File: src/rtl/nanov_pkg.sv
// Shared types and constants for the nanoV SPI instruction fetcher.
package nanov_pkg;

  localparam int unsigned CMD_BITS   = 8;
  localparam int unsigned ADDR_BITS  = 24;
  localparam int unsigned DATA_BITS  = 32;
  localparam int unsigned DUMMY_BITS = 8;
  localparam int unsigned CNT_W      = 6;

  localparam logic [7:0] CMD_READ      = 8'h03;
  localparam logic [7:0] CMD_FAST_READ = 8'h0B;

  typedef enum logic [2:0] {
    ST_IDLE  = 3'd0,
    ST_CMD   = 3'd1,
    ST_ADDR  = 3'd2,
    ST_DUMMY = 3'd3,
    ST_DATA  = 3'd4,
    ST_HOLD  = 3'd5,
    ST_GAP   = 3'd6
  } state_e;

  // Shift order puts the first flash byte on top; the core wants it in [7:0].
  function automatic logic [31:0] le_word(input logic [31:0] w);
    return {w[7:0], w[15:8], w[23:16], w[31:24]};
  endfunction

endpackage

File: src/rtl/nanov_spi_shifter.sv
// Mode-0 SPI bit engine: clk/2 spi_clk, MSB-first transmit, 32-bit receive shift
// register and a bit counter whose done_c flags the edge that completes the segment.
module nanov_spi_shifter
  import nanov_pkg::*;
(
  input  logic             clk,
  input  logic             rstn,
  input  logic             clr,
  input  logic             arm,
  input  logic             load,
  input  logic             en,
  input  logic [31:0]      tx_data,
  input  logic [CNT_W-1:0] nbits,
  input  logic             miso,
  output logic             spi_clk,
  output logic             mosi,
  output logic [31:0]      rx_word_c,
  output logic             done_c
);

  logic             ph;
  logic [CNT_W-1:0] cnt;
  logic [31:0]      tx;
  logic [31:0]      rx;

  assign rx_word_c = {rx[30:0], miso};
  assign done_c    = en && ph && (cnt == nbits);

  // ph=1 means the next edge is a falling edge: sample miso, advance mosi.
  // arm primes a segment with a falling edge that only presents the first bit.
  always_ff @(posedge clk) begin
    if (!rstn || clr) begin
      spi_clk <= 1'b0;
      mosi    <= 1'b0;
      ph      <= 1'b0;
      cnt     <= '0;
      tx      <= '0;
      rx      <= '0;
    end else if (arm) begin
      spi_clk <= 1'b0;
      ph      <= 1'b1;
      cnt     <= '0;
      tx      <= tx_data;
    end else if (load) begin
      spi_clk <= 1'b0;
      ph      <= 1'b0;
      mosi    <= tx_data[31];
      tx      <= {tx_data[30:0], 1'b0};
      cnt     <= CNT_W'(1);
      rx      <= rx_word_c;
    end else if (en) begin
      if (ph) begin
        spi_clk <= 1'b0;
        ph      <= 1'b0;
        mosi    <= tx[31];
        tx      <= {tx[30:0], 1'b0};
        cnt     <= cnt + CNT_W'(1);
        rx      <= rx_word_c;
      end else begin
        spi_clk <= 1'b1;
        ph      <= 1'b1;
      end
    end
  end

endmodule

File: src/rtl/nanov_spi_fetch.sv
// SPI flash instruction fetcher for nanoV_core: READ + 24-bit address, streams LE words.
// Define NANOV_SPI_FAST_READ_EN to use FAST_READ (0x0B) with 8 dummy bits.
module nanov_spi_fetch #(
  parameter int unsigned ADDR_BITS = nanov_pkg::ADDR_BITS,
  parameter logic [7:0]  READ_CMD  = nanov_pkg::CMD_READ
) (
  input  logic                 clk,
  input  logic                 rstn,
  input  logic                 start,
  input  logic [ADDR_BITS-1:0] start_addr,
  input  logic                 branch,
  input  logic [ADDR_BITS-1:0] branch_addr,
  input  logic                 instr_ready,
  output logic [31:0]          instr_out,
  output logic                 instr_valid,
  output logic [ADDR_BITS-1:0] pc_out,
  output logic                 spi_cs_n,
  output logic                 spi_clk,
  output logic                 spi_mosi,
  input  logic                 spi_miso
);
  import nanov_pkg::*;

`ifdef NANOV_SPI_FAST_READ_EN
  localparam logic [7:0] CMD_BYTE   = CMD_FAST_READ;
  localparam state_e     AFTER_ADDR = ST_DUMMY;
`else
  localparam logic [7:0] CMD_BYTE   = READ_CMD;
  localparam state_e     AFTER_ADDR = ST_DATA;
`endif
  localparam int unsigned ADDR_SHIFT = 32 - ADDR_BITS;

  state_e                 state;
  logic                   gap_cnt;
  logic [ADDR_BITS-1:0]   addr_q;
  logic                   restart_c;
  logic                   go_c;
  logic                   sh_clr_c;
  logic                   sh_arm_c;
  logic                   sh_load_c;
  logic                   sh_en_c;
  logic                   sh_done_c;
  logic [CNT_W-1:0]       nbits_c;
  logic [31:0]            tx_c;
  logic [31:0]            rx_word_c;

  assign restart_c = branch && (state != ST_IDLE);
  assign go_c      = (state == ST_IDLE) && (start || branch);
  assign sh_clr_c  = restart_c;
  assign sh_arm_c  = go_c || ((state == ST_GAP) && gap_cnt);
  assign sh_load_c = (((state == ST_CMD) || (state == ST_ADDR) || (state == ST_DUMMY)) && sh_done_c)
                     || ((state == ST_HOLD) && instr_ready);

  // Segment length and transmit payload for the current state.
  always_comb begin
    tx_c    = '0;
    nbits_c = '0;
    sh_en_c = 1'b0;
    case (state)
      ST_IDLE, ST_GAP: tx_c = {CMD_BYTE, 24'h0};
      ST_CMD: begin
        sh_en_c = 1'b1;
        nbits_c = CNT_W'(CMD_BITS);
        tx_c    = 32'(addr_q) << ADDR_SHIFT;
      end
      ST_ADDR: begin
        sh_en_c = 1'b1;
        nbits_c = CNT_W'(ADDR_BITS);
      end
      ST_DUMMY: begin
        sh_en_c = 1'b1;
        nbits_c = CNT_W'(DUMMY_BITS);
      end
      ST_DATA: begin
        sh_en_c = 1'b1;
        nbits_c = CNT_W'(DATA_BITS);
      end
      default: ;
    endcase
  end

  nanov_spi_shifter u_shifter (
    .clk       (clk),
    .rstn      (rstn),
    .clr       (sh_clr_c),
    .arm       (sh_arm_c),
    .load      (sh_load_c),
    .en        (sh_en_c),
    .tx_data   (tx_c),
    .nbits     (nbits_c),
    .miso      (spi_miso),
    .spi_clk   (spi_clk),
    .mosi      (spi_mosi),
    .rx_word_c (rx_word_c),
    .done_c    (sh_done_c)
  );

  // Branch outranks everything outside IDLE, including a same-cycle handshake.
  always_ff @(posedge clk) begin
    if (!rstn) begin
      state       <= ST_IDLE;
      gap_cnt     <= 1'b0;
      addr_q      <= '0;
      pc_out      <= '0;
      instr_out   <= '0;
      instr_valid <= 1'b0;
      spi_cs_n    <= 1'b1;
    end else if (restart_c) begin
      state       <= ST_GAP;
      gap_cnt     <= 1'b0;
      addr_q      <= branch_addr;
      pc_out      <= branch_addr;
      instr_valid <= 1'b0;
      spi_cs_n    <= 1'b1;
    end else begin
      case (state)
        ST_IDLE: if (go_c) begin
          state    <= ST_CMD;
          spi_cs_n <= 1'b0;
          addr_q   <= branch ? branch_addr : start_addr;
          pc_out   <= branch ? branch_addr : start_addr;
        end
        ST_GAP: begin
          if (gap_cnt) begin
            state    <= ST_CMD;
            spi_cs_n <= 1'b0;
            gap_cnt  <= 1'b0;
          end else begin
            gap_cnt <= 1'b1;
          end
        end
        ST_CMD:   if (sh_done_c) state <= ST_ADDR;
        ST_ADDR:  if (sh_done_c) state <= AFTER_ADDR;
        ST_DUMMY: if (sh_done_c) state <= ST_DATA;
        ST_DATA: if (sh_done_c) begin
          state       <= ST_HOLD;
          instr_valid <= 1'b1;
          instr_out   <= le_word(rx_word_c);
        end
        ST_HOLD: if (instr_ready) begin
          state       <= ST_DATA;
          instr_valid <= 1'b0;
          pc_out      <= pc_out + ADDR_BITS'(4);
        end
        default: state <= ST_IDLE;
      endcase
    end
  end

endmodule

File: config.mk
export PLATFORM = asap7
export DESIGN_NAME = nanov_spi_fetch
export DESIGN_NICKNAME = d
export VERILOG_FILES = /design/src/rtl/nanov_pkg.sv /design/src/rtl/nanov_spi_shifter.sv /design/src/rtl/nanov_spi_fetch.sv
export SDC_FILE = /design/constraint.sdc
export NUM_CORES = 1
export LEC_CHECK = 0
export ABC_AREA = 1
export ABC_CLOCK_PERIOD_IN_PS = 960
export BUFFER_PORTS_ARGS = -buffer_cell BUFx2_ASAP7_75t_R
export CAP_MARGIN = 40
export CORE_UTILIZATION = 40
export CORNER = WC
export CTS_BUF_LIST = BUFx4_ASAP7_75t_R BUFx8_ASAP7_75t_R
export DETAILED_ROUTE_END_ITERATION = 8
export SYNTH_ARGS = -nofsm -noshare
export SYNTH_HDL_FRONTEND = slang
export SYNTH_SLANG_ARGS = --single-unit
File: constraint.sdc
# times in ps, capacitances in fF
create_clock -name clk -period 960 [get_ports clk]
set_input_delay 240 -clock clk [delete_from_list [all_inputs] [get_ports clk]]
set_output_delay 240 -clock clk [all_outputs]
set_load 1 [all_outputs]
# Word-level counts from Yosys, hierarchy flattened

Index checks and enable logic that the tools add are counted.

Input port bits: 54
Register bits after elaboration: 158
Logic and storage cells: 124

Mux-type cells: 42
Bitwise operators: 3
Reduce and logical (&&, ||, !) cells: 43
Eq/ne operators: 19
Add/sub/neg operators: 2

Operators with widths:

| operator                | number |
|---|---|
| $mux W24                | 6 |
| $mux W32                | 4 |
| $mux W31                | 3 |
| $pmux W32 S2            | 1 |
| $pmux W24 S2            | 1 |
| $add A24 B3 Y24 const B | 1 |
| $mux W3                 | 7 |
| $pmux W3 S6             | 1 |
| $pmux W6 S3             | 1 |
| $mux W1                 | 16 |
| $ne A3 B2 Y1 const B    | 5 |
| $reduce_and A3 Y1       | 5 |
| $reduce_and A6 Y1       | 2 |
| $reduce_bool A2 Y1      | 6 |
| $reduce_bool A3 Y1      | 4 |
| $ne A2 B2 Y1 const B    | 5 |
| $reduce_or A2 Y1        | 5 |
| $eq A3 B3 Y1 const B    | 3 |
| $reduce_and A2 Y1       | 4 |
| $logic_and A1 B1 Y1     | 7 |
| $add A6 B1 Y6 const B   | 1 |
| $eq A3 B2 Y1 const B    | 2 |
| $eq A6 B6 Y1            | 1 |
| $logic_or A1 B1 Y1      | 6 |
| other kinds (9)         | 12 |

# Longest topological paths before layout

Gate-level depths: netlist (run 1).

Depth after elaboration: 9
Depth in mapped cells: 12
Depth with buffers taken out: 10

# Cells and area by module

From an unflattened synthesis (run 1), not the netlist that was laid out.

Cells, all modules: 1168
Area, all modules: 139.691 µm²

Modules (own cells, without submodules):

| module            | cells each | area each (µm²) | instances |
|---|---|---|---|
| nanov_spi_fetch   | 711        | 81.706          | 1 |
| nanov_spi_shifter | 457        | 57.985          | 1 |

# Least setup slack after synthesis (run 1)

OpenSTA, ideal clock, no wires.

Kind: reg2reg
Start point: register state[2]
End point: register u_shifter.tx[24]
Arrival: 568.5 ps
Cell stages (with the launch flop): 12
Buffers on the path: 2
Clock period less this slack: 598.4 ps
Required time: 930.0 ps
Path slack: 361.6 ps
Cells stage by stage: DFFHQNx1 BUFx3 INVx4 AOI21x1 OAI21x1 NOR2x1 NAND3x1 OAI21x1 OAI21x1 BUFx3 NOR2x1 AOI21x1

Word-level cells in the longest chain between the ends: 9

Ends and longest elaborated chain:

| element                                                               | line                                         | source |
|---|---|---|
| start: declaration                                                    | nanov_spi_fetch.sv:33                        | `state_e state;` |
| start signal: assignment                                              | nanov_spi_fetch.sv:101                       | `state <= ST_IDLE;` |
| start signal: assignment                                              | nanov_spi_fetch.sv:109                       | `state <= ST_GAP;` |
| start signal: assignment                                              | nanov_spi_fetch.sv:118                       | `state <= ST_CMD;` |
| $eq A3 B1 Y1 (tied with other cells)                                  | nanov_spi_fetch.sv:51, nanov_spi_fetch.sv:59 |  |
| $reduce_or A2 Y1 (no line) / $reduce_or A4 Y1 (equally long branches) | n/a                                          |  |
| $pmux W6 S3 / $mux W1 (equally long branches)                         | nanov_spi_fetch.sv:59                        | `case (state)` |
| $eq A6 B6 Y1 / $logic_and A1 B1 Y1 (equally long branches)            | nanov_spi_shifter.sv:27                      | `assign done_c = en && ph && (cnt == nbits);` |
| $logic_and A1 B1 Y1                                                   | nanov_spi_shifter.sv:27                      |  |
| $logic_and A1 B1 Y1                                                   | nanov_spi_fetch.sv:51                        | `assign sh_load_c = (((state == ST_CMD) \|\| (state == ST_ADDR) \|\| (state == ST_DUMMY)) && sh_done_c)` |
| $logic_or A1 B1 Y1                                                    | nanov_spi_fetch.sv:52                        | `\|\| ((state == ST_HOLD) && instr_ready);` |
| $reduce_bool A3 Y1 (no line) / $mux W32 (equally long branches)       | n/a                                          |  |
| $reduce_and A2 Y1 (no line) / $mux W32 (equally long branches)        | n/a                                          |  |
| end signal: assignment                                                | nanov_spi_shifter.sv:43                      | `tx <= tx_data;` |
| end signal: assignment                                                | nanov_spi_shifter.sv:48                      | `tx <= {tx_data[30:0], 1'b0};` |
| end signal: assignment                                                | nanov_spi_shifter.sv:56                      | `tx <= {tx[30:0], 1'b0};` |
| end: declaration                                                      | nanov_spi_shifter.sv:23                      | `logic [31:0] tx;` |

Parallel ways exist; a longest one is shown, timed or not.
A chain may end at the register's enable or synchronous reset.

# Final worst setup path (run 1)

Start point: register state[2]
End point: register u_shifter.rx[0]

Word-level cells in the longest chain between the ends: 9

Ends and longest elaborated chain:

| element                                                               | line                                         | source |
|---|---|---|
| $eq A3 B1 Y1 (tied with other cells)                                  | nanov_spi_fetch.sv:51, nanov_spi_fetch.sv:59 |  |
| $reduce_or A2 Y1 (no line) / $reduce_or A4 Y1 (equally long branches) | n/a                                          |  |
| $pmux W6 S3 / $mux W1 (equally long branches)                         | nanov_spi_fetch.sv:59                        |  |
| $eq A6 B6 Y1 / $logic_and A1 B1 Y1 (equally long branches)            | nanov_spi_shifter.sv:27                      |  |
| $logic_and A1 B1 Y1                                                   | nanov_spi_shifter.sv:27                      |  |
| $logic_and A1 B1 Y1                                                   | nanov_spi_fetch.sv:51                        |  |
| $logic_or A1 B1 Y1                                                    | nanov_spi_fetch.sv:52                        |  |
| $reduce_bool A2 Y1 (no line)                                          | n/a                                          |  |
| $reduce_and A3 Y1 (no line)                                           | n/a                                          |  |
| end signal: assignment                                                | nanov_spi_shifter.sv:50                      | `rx <= rx_word_c;` |
| end signal: assignment                                                | nanov_spi_shifter.sv:58                      | `rx <= rx_word_c;` |
| end: declaration                                                      | nanov_spi_shifter.sv:24                      | `logic [31:0] rx;` |

Parallel ways exist; a longest one is shown, timed or not.

==> metrics.cfg, run 1 <==
[drt]
first_pass_iters=3
drt-total-wl_mm=2.54
drt_iter0_drc=124
via_count=8548
drc=0
ant_nets=0
viasPerCell=6.59
post_drt_wl_per_cell_um=1.96

[power]
p_leak_nw=1660
ir_drop_uv=1470
p_total_w=0.000571
power_density_nw_per_um2=4130

[logic_synthesis]
synthCells=1072
ys_types=26
ys_seq_elements=149
avgSynthCellArea_um2=0.117
synth.net_count=1126
synth_warnings=1
synthesis.area_um2=125
seq_area_frac_synth=0.348

[clock_network]
cts_setup_buffers=0
numCtsBuffers=17
cts_hold_buf=0
clock_sinks=149
cts_buffer_depth=2
post_cts_resized=0
clk_pin_slew_ps=28
cts_tree=done
h-tree-depth=4
clk_latency_ps=117
clock-root-buffer=BUFx4

[sta]
finalMaxSlewViolations=0
fin_setup_tns_ps=0
finalHoldViolations=0
grt_setup_unrepaired=no
layout_setup_ws_ps=206
setup_violations=0
fin_crit_ps=754
slew_headroom=0.214
skew_ps=8.35
worstMarginPinSlew_ps=252
clock.fmax_ghz=1.33
timing.final.crit_share=0.785

[floorplanning]
die_area_um2=387
die_width_um=19.7
core_area_um2=309
rows=65
io_pins=114
die_h_um=19.7
initial_core_util=0.404

[worst_hold_path]
worstHoldPathCells=3
min_to=u_shifter.tx[13]$_SDFFE_PP0P_
min_path_type=flip-flop to flip-flop
hp-start=u_shifter.tx[12]$_SDFFE_PP0P_

[flow_run]
drv_cap=0

[layout]
nNetsFinal=1208
num_antenna_cells=0
finalNonFillerCells=1297
drive_gt1_frac=0.265
final_cell_mix=INVx1 (169), DFFHQNx1 (149), NOR2x1 (147)
areaGrowthSynthToFinish_pct=10.6
final_common_cell=INVx1

[global_route]
grt_max_degree=42
grt_pass1_wl_mm=4.03
track_usage=0.0812
grt_pass1_vias=7966
overflow=0

[setup_path]
cp_max_fo=34
worstPathRequired_ps=1052
cp.arrival_ps=846
r2r_start=state[2]$_SDFFE_PN0P_
path_class=flip-flop to flip-flop
r2r_slack_ps=206
reg2reg_depth=9
r2r-end=u_shifter.rx[0]$_SDFFE_PP0P_
setup.worst_path.start_class=flip-flop
critPathCaptureType=flip-flop

[placement]
io_buffers=113
pre_cts_ws_ps=198
dp.cells=1265
hpwl_mm=1.85
gp_congestion=0.549

[outcome]
outcome=finished clean

[cells by family (layout without fill, tap and decap cells)]
logic type	after synthesis	after routing	synth area share
flip-flops	149	149	0.348
XOR/XNOR	8	8	0.0103
buffers and inverters	242	337	0.103
AO/OA/AOI/OAI	325	325	0.278
AND/OR/NAND/NOR	348	348	0.261
[routing by layer]
layer	global-route usage	wire (um)	up-vias
M7	0	0	-
M6	0	0	0
M5	0.0145	46	0
M4	0.0299	225	52
M3	0.159	1180	319
M2	0.192	1090	4611
M1	-	-	3566
[synthesized netlist by cell type]
cell type / number / share of area
DFFHQNx1: 149 / 0.35
OA22x2: 2 / 0.0023
OA21x2: 82 / 0.067
XNOR2x2: 1 / 0.0013
OA211x2: 5 / 0.0047
INVx4: 1 / 0.00070
AO21x1: 72 / 0.050
AOI21x1: 72 / 0.067
AOI211x1: 1 / 0.0014
OR3x1: 9 / 0.0063
OAI22x1: 1 / 0.0012
OR2x2: 3 / 0.0021
NOR2x1: 147 / 0.10
NAND2x1: 75 / 0.053
BUFx5: 1 / 0.00093
BUFx3: 8 / 0.0056
INVx1: 171 / 0.060
XOR2x2: 7 / 0.0090
AND2x2: 40 / 0.028
OAI21x1: 90 / 0.084
NAND2x2: 1 / 0.0012
BUFx2: 61 / 0.036
NAND3x1: 28 / 0.036
AND4x1: 1 / 0.00082
AND3x1: 43 / 0.030
NOR3x1: 1 / 0.0013
[stage by stage]
| stage | util | hold slack (ps) | cell area [um^2] |
|---|---|---|---|
| floorplan | - | 83.5 | 125 |
| finish | 0.447 | 92.4 | 138 |
| CTS | 0.447 | 93.6 | 138 |
| global placement | 0.432 | 92.6 | 133 |
| detailed placement | 0.432 | 93.2 | 133 |
| global route | 0.447 | 99.4 | 138 |
[report_power, final]
part,internal [W],switching (W),total [W]
Sequential,0.000181,0.0000168,0.000199
Combinational,0.0000941,0.000160,0.000255
Clock,0.0000572,0.0000604,0.000118
Total,0.000333,0.000237,0.000571
[worst max-delay path: stages, from the launching register on]
cell      delay, ps
DFFHQNx1        146
INVx4            48
AOI21x1          52
OAI21x1          42
BUFx2           125
INVx1            69
OAI21x1          52
BUFx3           104
OAI21x1          38
NOR2x1           21
[how the worst max path moves through the flow]
stage                                                to  cells past startpoint  slack [ps]                   from
after floorplan           u_shifter.tx[24]$_SDFFE_PP0P_                     11         362  state[2]$_SDFFE_PN0P_
after global placement          pc_out[12]$_SDFFE_PN0P_                     10         203                 branch
after detailed placement        pc_out[12]$_SDFFE_PN0P_                     10         198                 branch
after CTS                  u_shifter.rx[1]$_SDFFE_PP0P_                      9         211  state[2]$_SDFFE_PN0P_
after global routing      u_shifter.rx[17]$_SDFFE_PP0P_                      9         170  state[2]$_SDFFE_PN0P_
final                      u_shifter.rx[0]$_SDFFE_PP0P_                      9         206  state[2]$_SDFFE_PN0P_
[area by class of cell]
class | count | area, um^2
clock buffer | 20 | 3.28
timing repair buffer | 133 | 9.83
sequential | 149 | 43.4
inverter | 172 | 7.60
clock inverter | 12 | 1.60
tap | 130 | 3.79
fill | 1664 | 171
multi-input combinational | 681 | 68.7
[state kept, by name, indices dropped and copies added (netlist names)]
register           cells
u_shifter.spi_clk      1
u_shifter.cnt          6
u_shifter.ph           1
instr_out             32
state                  3
u_shifter.tx          23
gap_cnt                1
u_shifter.mosi         1
u_shifter.rx          31
spi_cs_n               1
instr_valid            1
addr_q                24
pc_out                24
Note: power is estimated with default switching activity, not from simulation.
==> run 2: changes to the inputs <==
ABC_AREA = 0   (was 1)
ABC_CLOCK_PERIOD_IN_PS = 745   (was 960)
clock period = 745 ps   (was 960 ps; I/O delays follow)
==> run 2 against run 1 <==
  * Non-clock buffer count fell by 2
  * Core utilization shrank 1.1 points
  * Clock-buffer cell count fell by 3
  * Worst hold slack worse by 15 ps
  * Sequential share of layout area rose by 3.5 points
  * Area after synthesis down 6.8%
  * Die area is 6.1% lower
  * Critical path type unchanged
  * Sequential cell count unchanged
  * Register-to-register slack got worse by 79 ps
  * Highest routed layer unchanged
  * Design area down 10%
  * Combinational power shrank 36%
==> metrics.cfg, run 2 <==
[setup_path]
setup.worst_path.start_class=flip-flop
reg2reg_depth=7
critPathCaptureType=flip-flop
r2r_slack_ps=128
path_class=flip-flop to flip-flop
cp.arrival_ps=706
r2r_start=state[0]$_SDFFE_PP0P_
r2r-end=u_shifter.mosi$_SDFFE_PP0P_
worstPathRequired_ps=833
cp_max_fo=24

[floorplanning]
initial_core_util=0.409
die_area_um2=363
io_pins=114
rows=62
core_area_um2=285
die_width_um=19.1
die_h_um=19.1

[drt]
via_count=7947
drt-total-wl_mm=2.31
drc=0
post_drt_wl_per_cell_um=2.12
drt_iter0_drc=242
viasPerCell=7.27
first_pass_iters=4
ant_nets=0

[clock_network]
clock_sinks=149
cts_buffer_depth=2
post_cts_resized=0
cts_hold_buf=0
h-tree-depth=4
numCtsBuffers=17
clock-root-buffer=BUFx4
clk_pin_slew_ps=29
cts_setup_buffers=0
cts_tree=done
clk_latency_ps=119

[logic_synthesis]
synth_top_area_frac=0.373
synth_comb_area_leader=compound AO/OA/AOI/OAI gates
yosys-top-cells-count=BUFx2 (154), DFFHQNx1 (149), OA211x2 (127)
ys_types=32
yosysTopAreaCell=DFFHQNx1
synthTopCellsByArea=DFFHQNx1 (37%), OA211x2 (13%), BUFx2 (9.6%)
asyncSetResetFlopFracSynth=0
seq_area_frac_synth=0.373
synth_flop_cell=DFFHQNx1
avgSynthCellArea_um2=0.120
synth_warnings=1
synthesis.area_um2=116
synth-simple-area-share=0.179
synth-adder-area-share=0
synth.net_count=1022
ys_seq_elements=149
yosysMostFrequentCell=BUFx2
synth-xor-area-share=0.0124
synth-compound-area-share=0.288
synthCells=968

[sta]
slew_headroom=0.216
holdWs_ps=76.9
grt_setup_unrepaired=no
layout_setup_ws_ps=128
setup_violations=0
fin_crit_ps=617
finalMaxSlewViolations=0
timing.final.crit_share=0.829
worstMarginPinSlew_ps=251
clock.fmax_ghz=1.62
fin_setup_tns_ps=0
finalHoldViolations=0
skew_ps=10.9

[layout]
top_register=instr_out
final_common_cell=DFFHQNx1
num_antenna_cells=0
final_cell_area_um2=124
areaGrowthSynthToFinish_pct=6.65
nNetsFinal=1010
drive_gt1_frac=0.400
largest_reg_flops=32
final_cell_mix=DFFHQNx1 (149), OA211x2 (127), BUFx2 (125)
reg.largest.list=instr_out: 32 flops, u_shifter.rx: 31 flops
fillers=1478

[power]
power_density_nw_per_um2=4600
p_leak_nw=1520
p_total_w=0.000572
ir_drop_uv=1330

[global_route]
grt_pass1_vias=7153
track_usage=0.0771
grt_max_degree=64
m2_usage=0.195
grt_busiest_layer=M2
grt_use_m4=0.0280
grtUsagem3=0.135
overflow=0
grt_pass1_wl_mm=3.61

[placement]
hpwl_mm=1.62
dpl-instance-area_um2=118
gp_congestion=0.577
io_buffers=113
pre_cts_ws_ps=144

[outcome]
outcome=finished clean

[worst_hold_path]
min_to=spi_cs_n$_SDFFE_PP1P_
min_path_type=flip-flop to flip-flop
hp-start=spi_cs_n$_SDFFE_PP1P_
worstHoldPathCells=1

[flow_run]
drv_cap=0

run 2: changes by cell type in the layout (fill, tap and decap cells not counted), sizes merged, moves of 8 or more:
cell   delta
AOI21    -62
INV      -59
OR4      +14
AO221    +10
AND3     -27
OA21     -57
OAI21    -74
AO22     +20
NAND3    -28
OA211   +122
NOR2    -120
NAND2    +30
XNOR2     +8
run 2: kinds of logic (layout without fill, tap and decap cells):
family | Yosys count | count (layout)
buffers and inverters | 279 | 280
AOI/OAI and AO/OA | 299 | 299
DFF | 149 | 149
xor gates and xnor gates | 9 | 9
and+or+nand+nor | 232 | 232
run 2: per-stage QoR:
step | std cells | util
CTS | 1092 | 0.436
finish | 1093 | 0.436
global placement | 1060 | 0.413
floorplan | 968 | -
global route | 1093 | 0.436
detailed placement | 1060 | 0.413
run 2: final cells by class:
cell class / count / area [um^2] / area share
Timing Repair Buffer: 131 / 9.78 / 0.0787
Multi-Input combinational cell: 540 / 55.9 / 0.450
Clock buffer: 17 / 2.90 / 0.0234
Tap cell: 124 / 3.62 / 0.0291
Sequential cell: 149 / 43.4 / 0.350
Clock inverter: 15 / 3.51 / 0.0283
Inverter: 117 / 5.12 / 0.0412
run 2: how the worst max path moves through the flow:
stage                                 from                            to  slack [ps]
finish               state[0]$_SDFFE_PP0P_   u_shifter.mosi$_SDFFE_PP0P_         128
global route         state[0]$_SDFFE_PP0P_   u_shifter.mosi$_SDFFE_PP0P_         115
CTS                  state[0]$_SDFFE_PP0P_   u_shifter.mosi$_SDFFE_PP0P_         133
detailed placement   state[0]$_SDFFE_PP0P_   u_shifter.mosi$_SDFFE_PP0P_         144
global placement     state[0]$_SDFFE_PP0P_  u_shifter.tx[9]$_SDFFE_PP0P_         150
floorplan           pc_out[6]$_SDFFE_PN0P_       pc_out[21]$_SDFFE_PN0P_         231
run 2: routing by layer:
layer	part of all wire	wire length, um
M7	0	0
M5	0.032	73
M2	0.45	1050
M4	0.083	193
M6	0	0
M3	0.43	996
run 2: where the power goes:
group	internal, W	total, W	leakage, nW	switching [W]
registers	0.000227	0.000251	395	0.0000242
clock network	0.0000719	0.000158	88.1	0.0000862
logic	0.0000749	0.000162	1040	0.0000860
run 2: worst max-delay path, cell delays in order, from the launching register on:
cell      delay (ps)
DFFHQNx1         141
AND2x2            67
OR4x1             61
AO221x1           81
BUFx2             86
OR4x1             68
OA211x2           57
AOI211x1          23
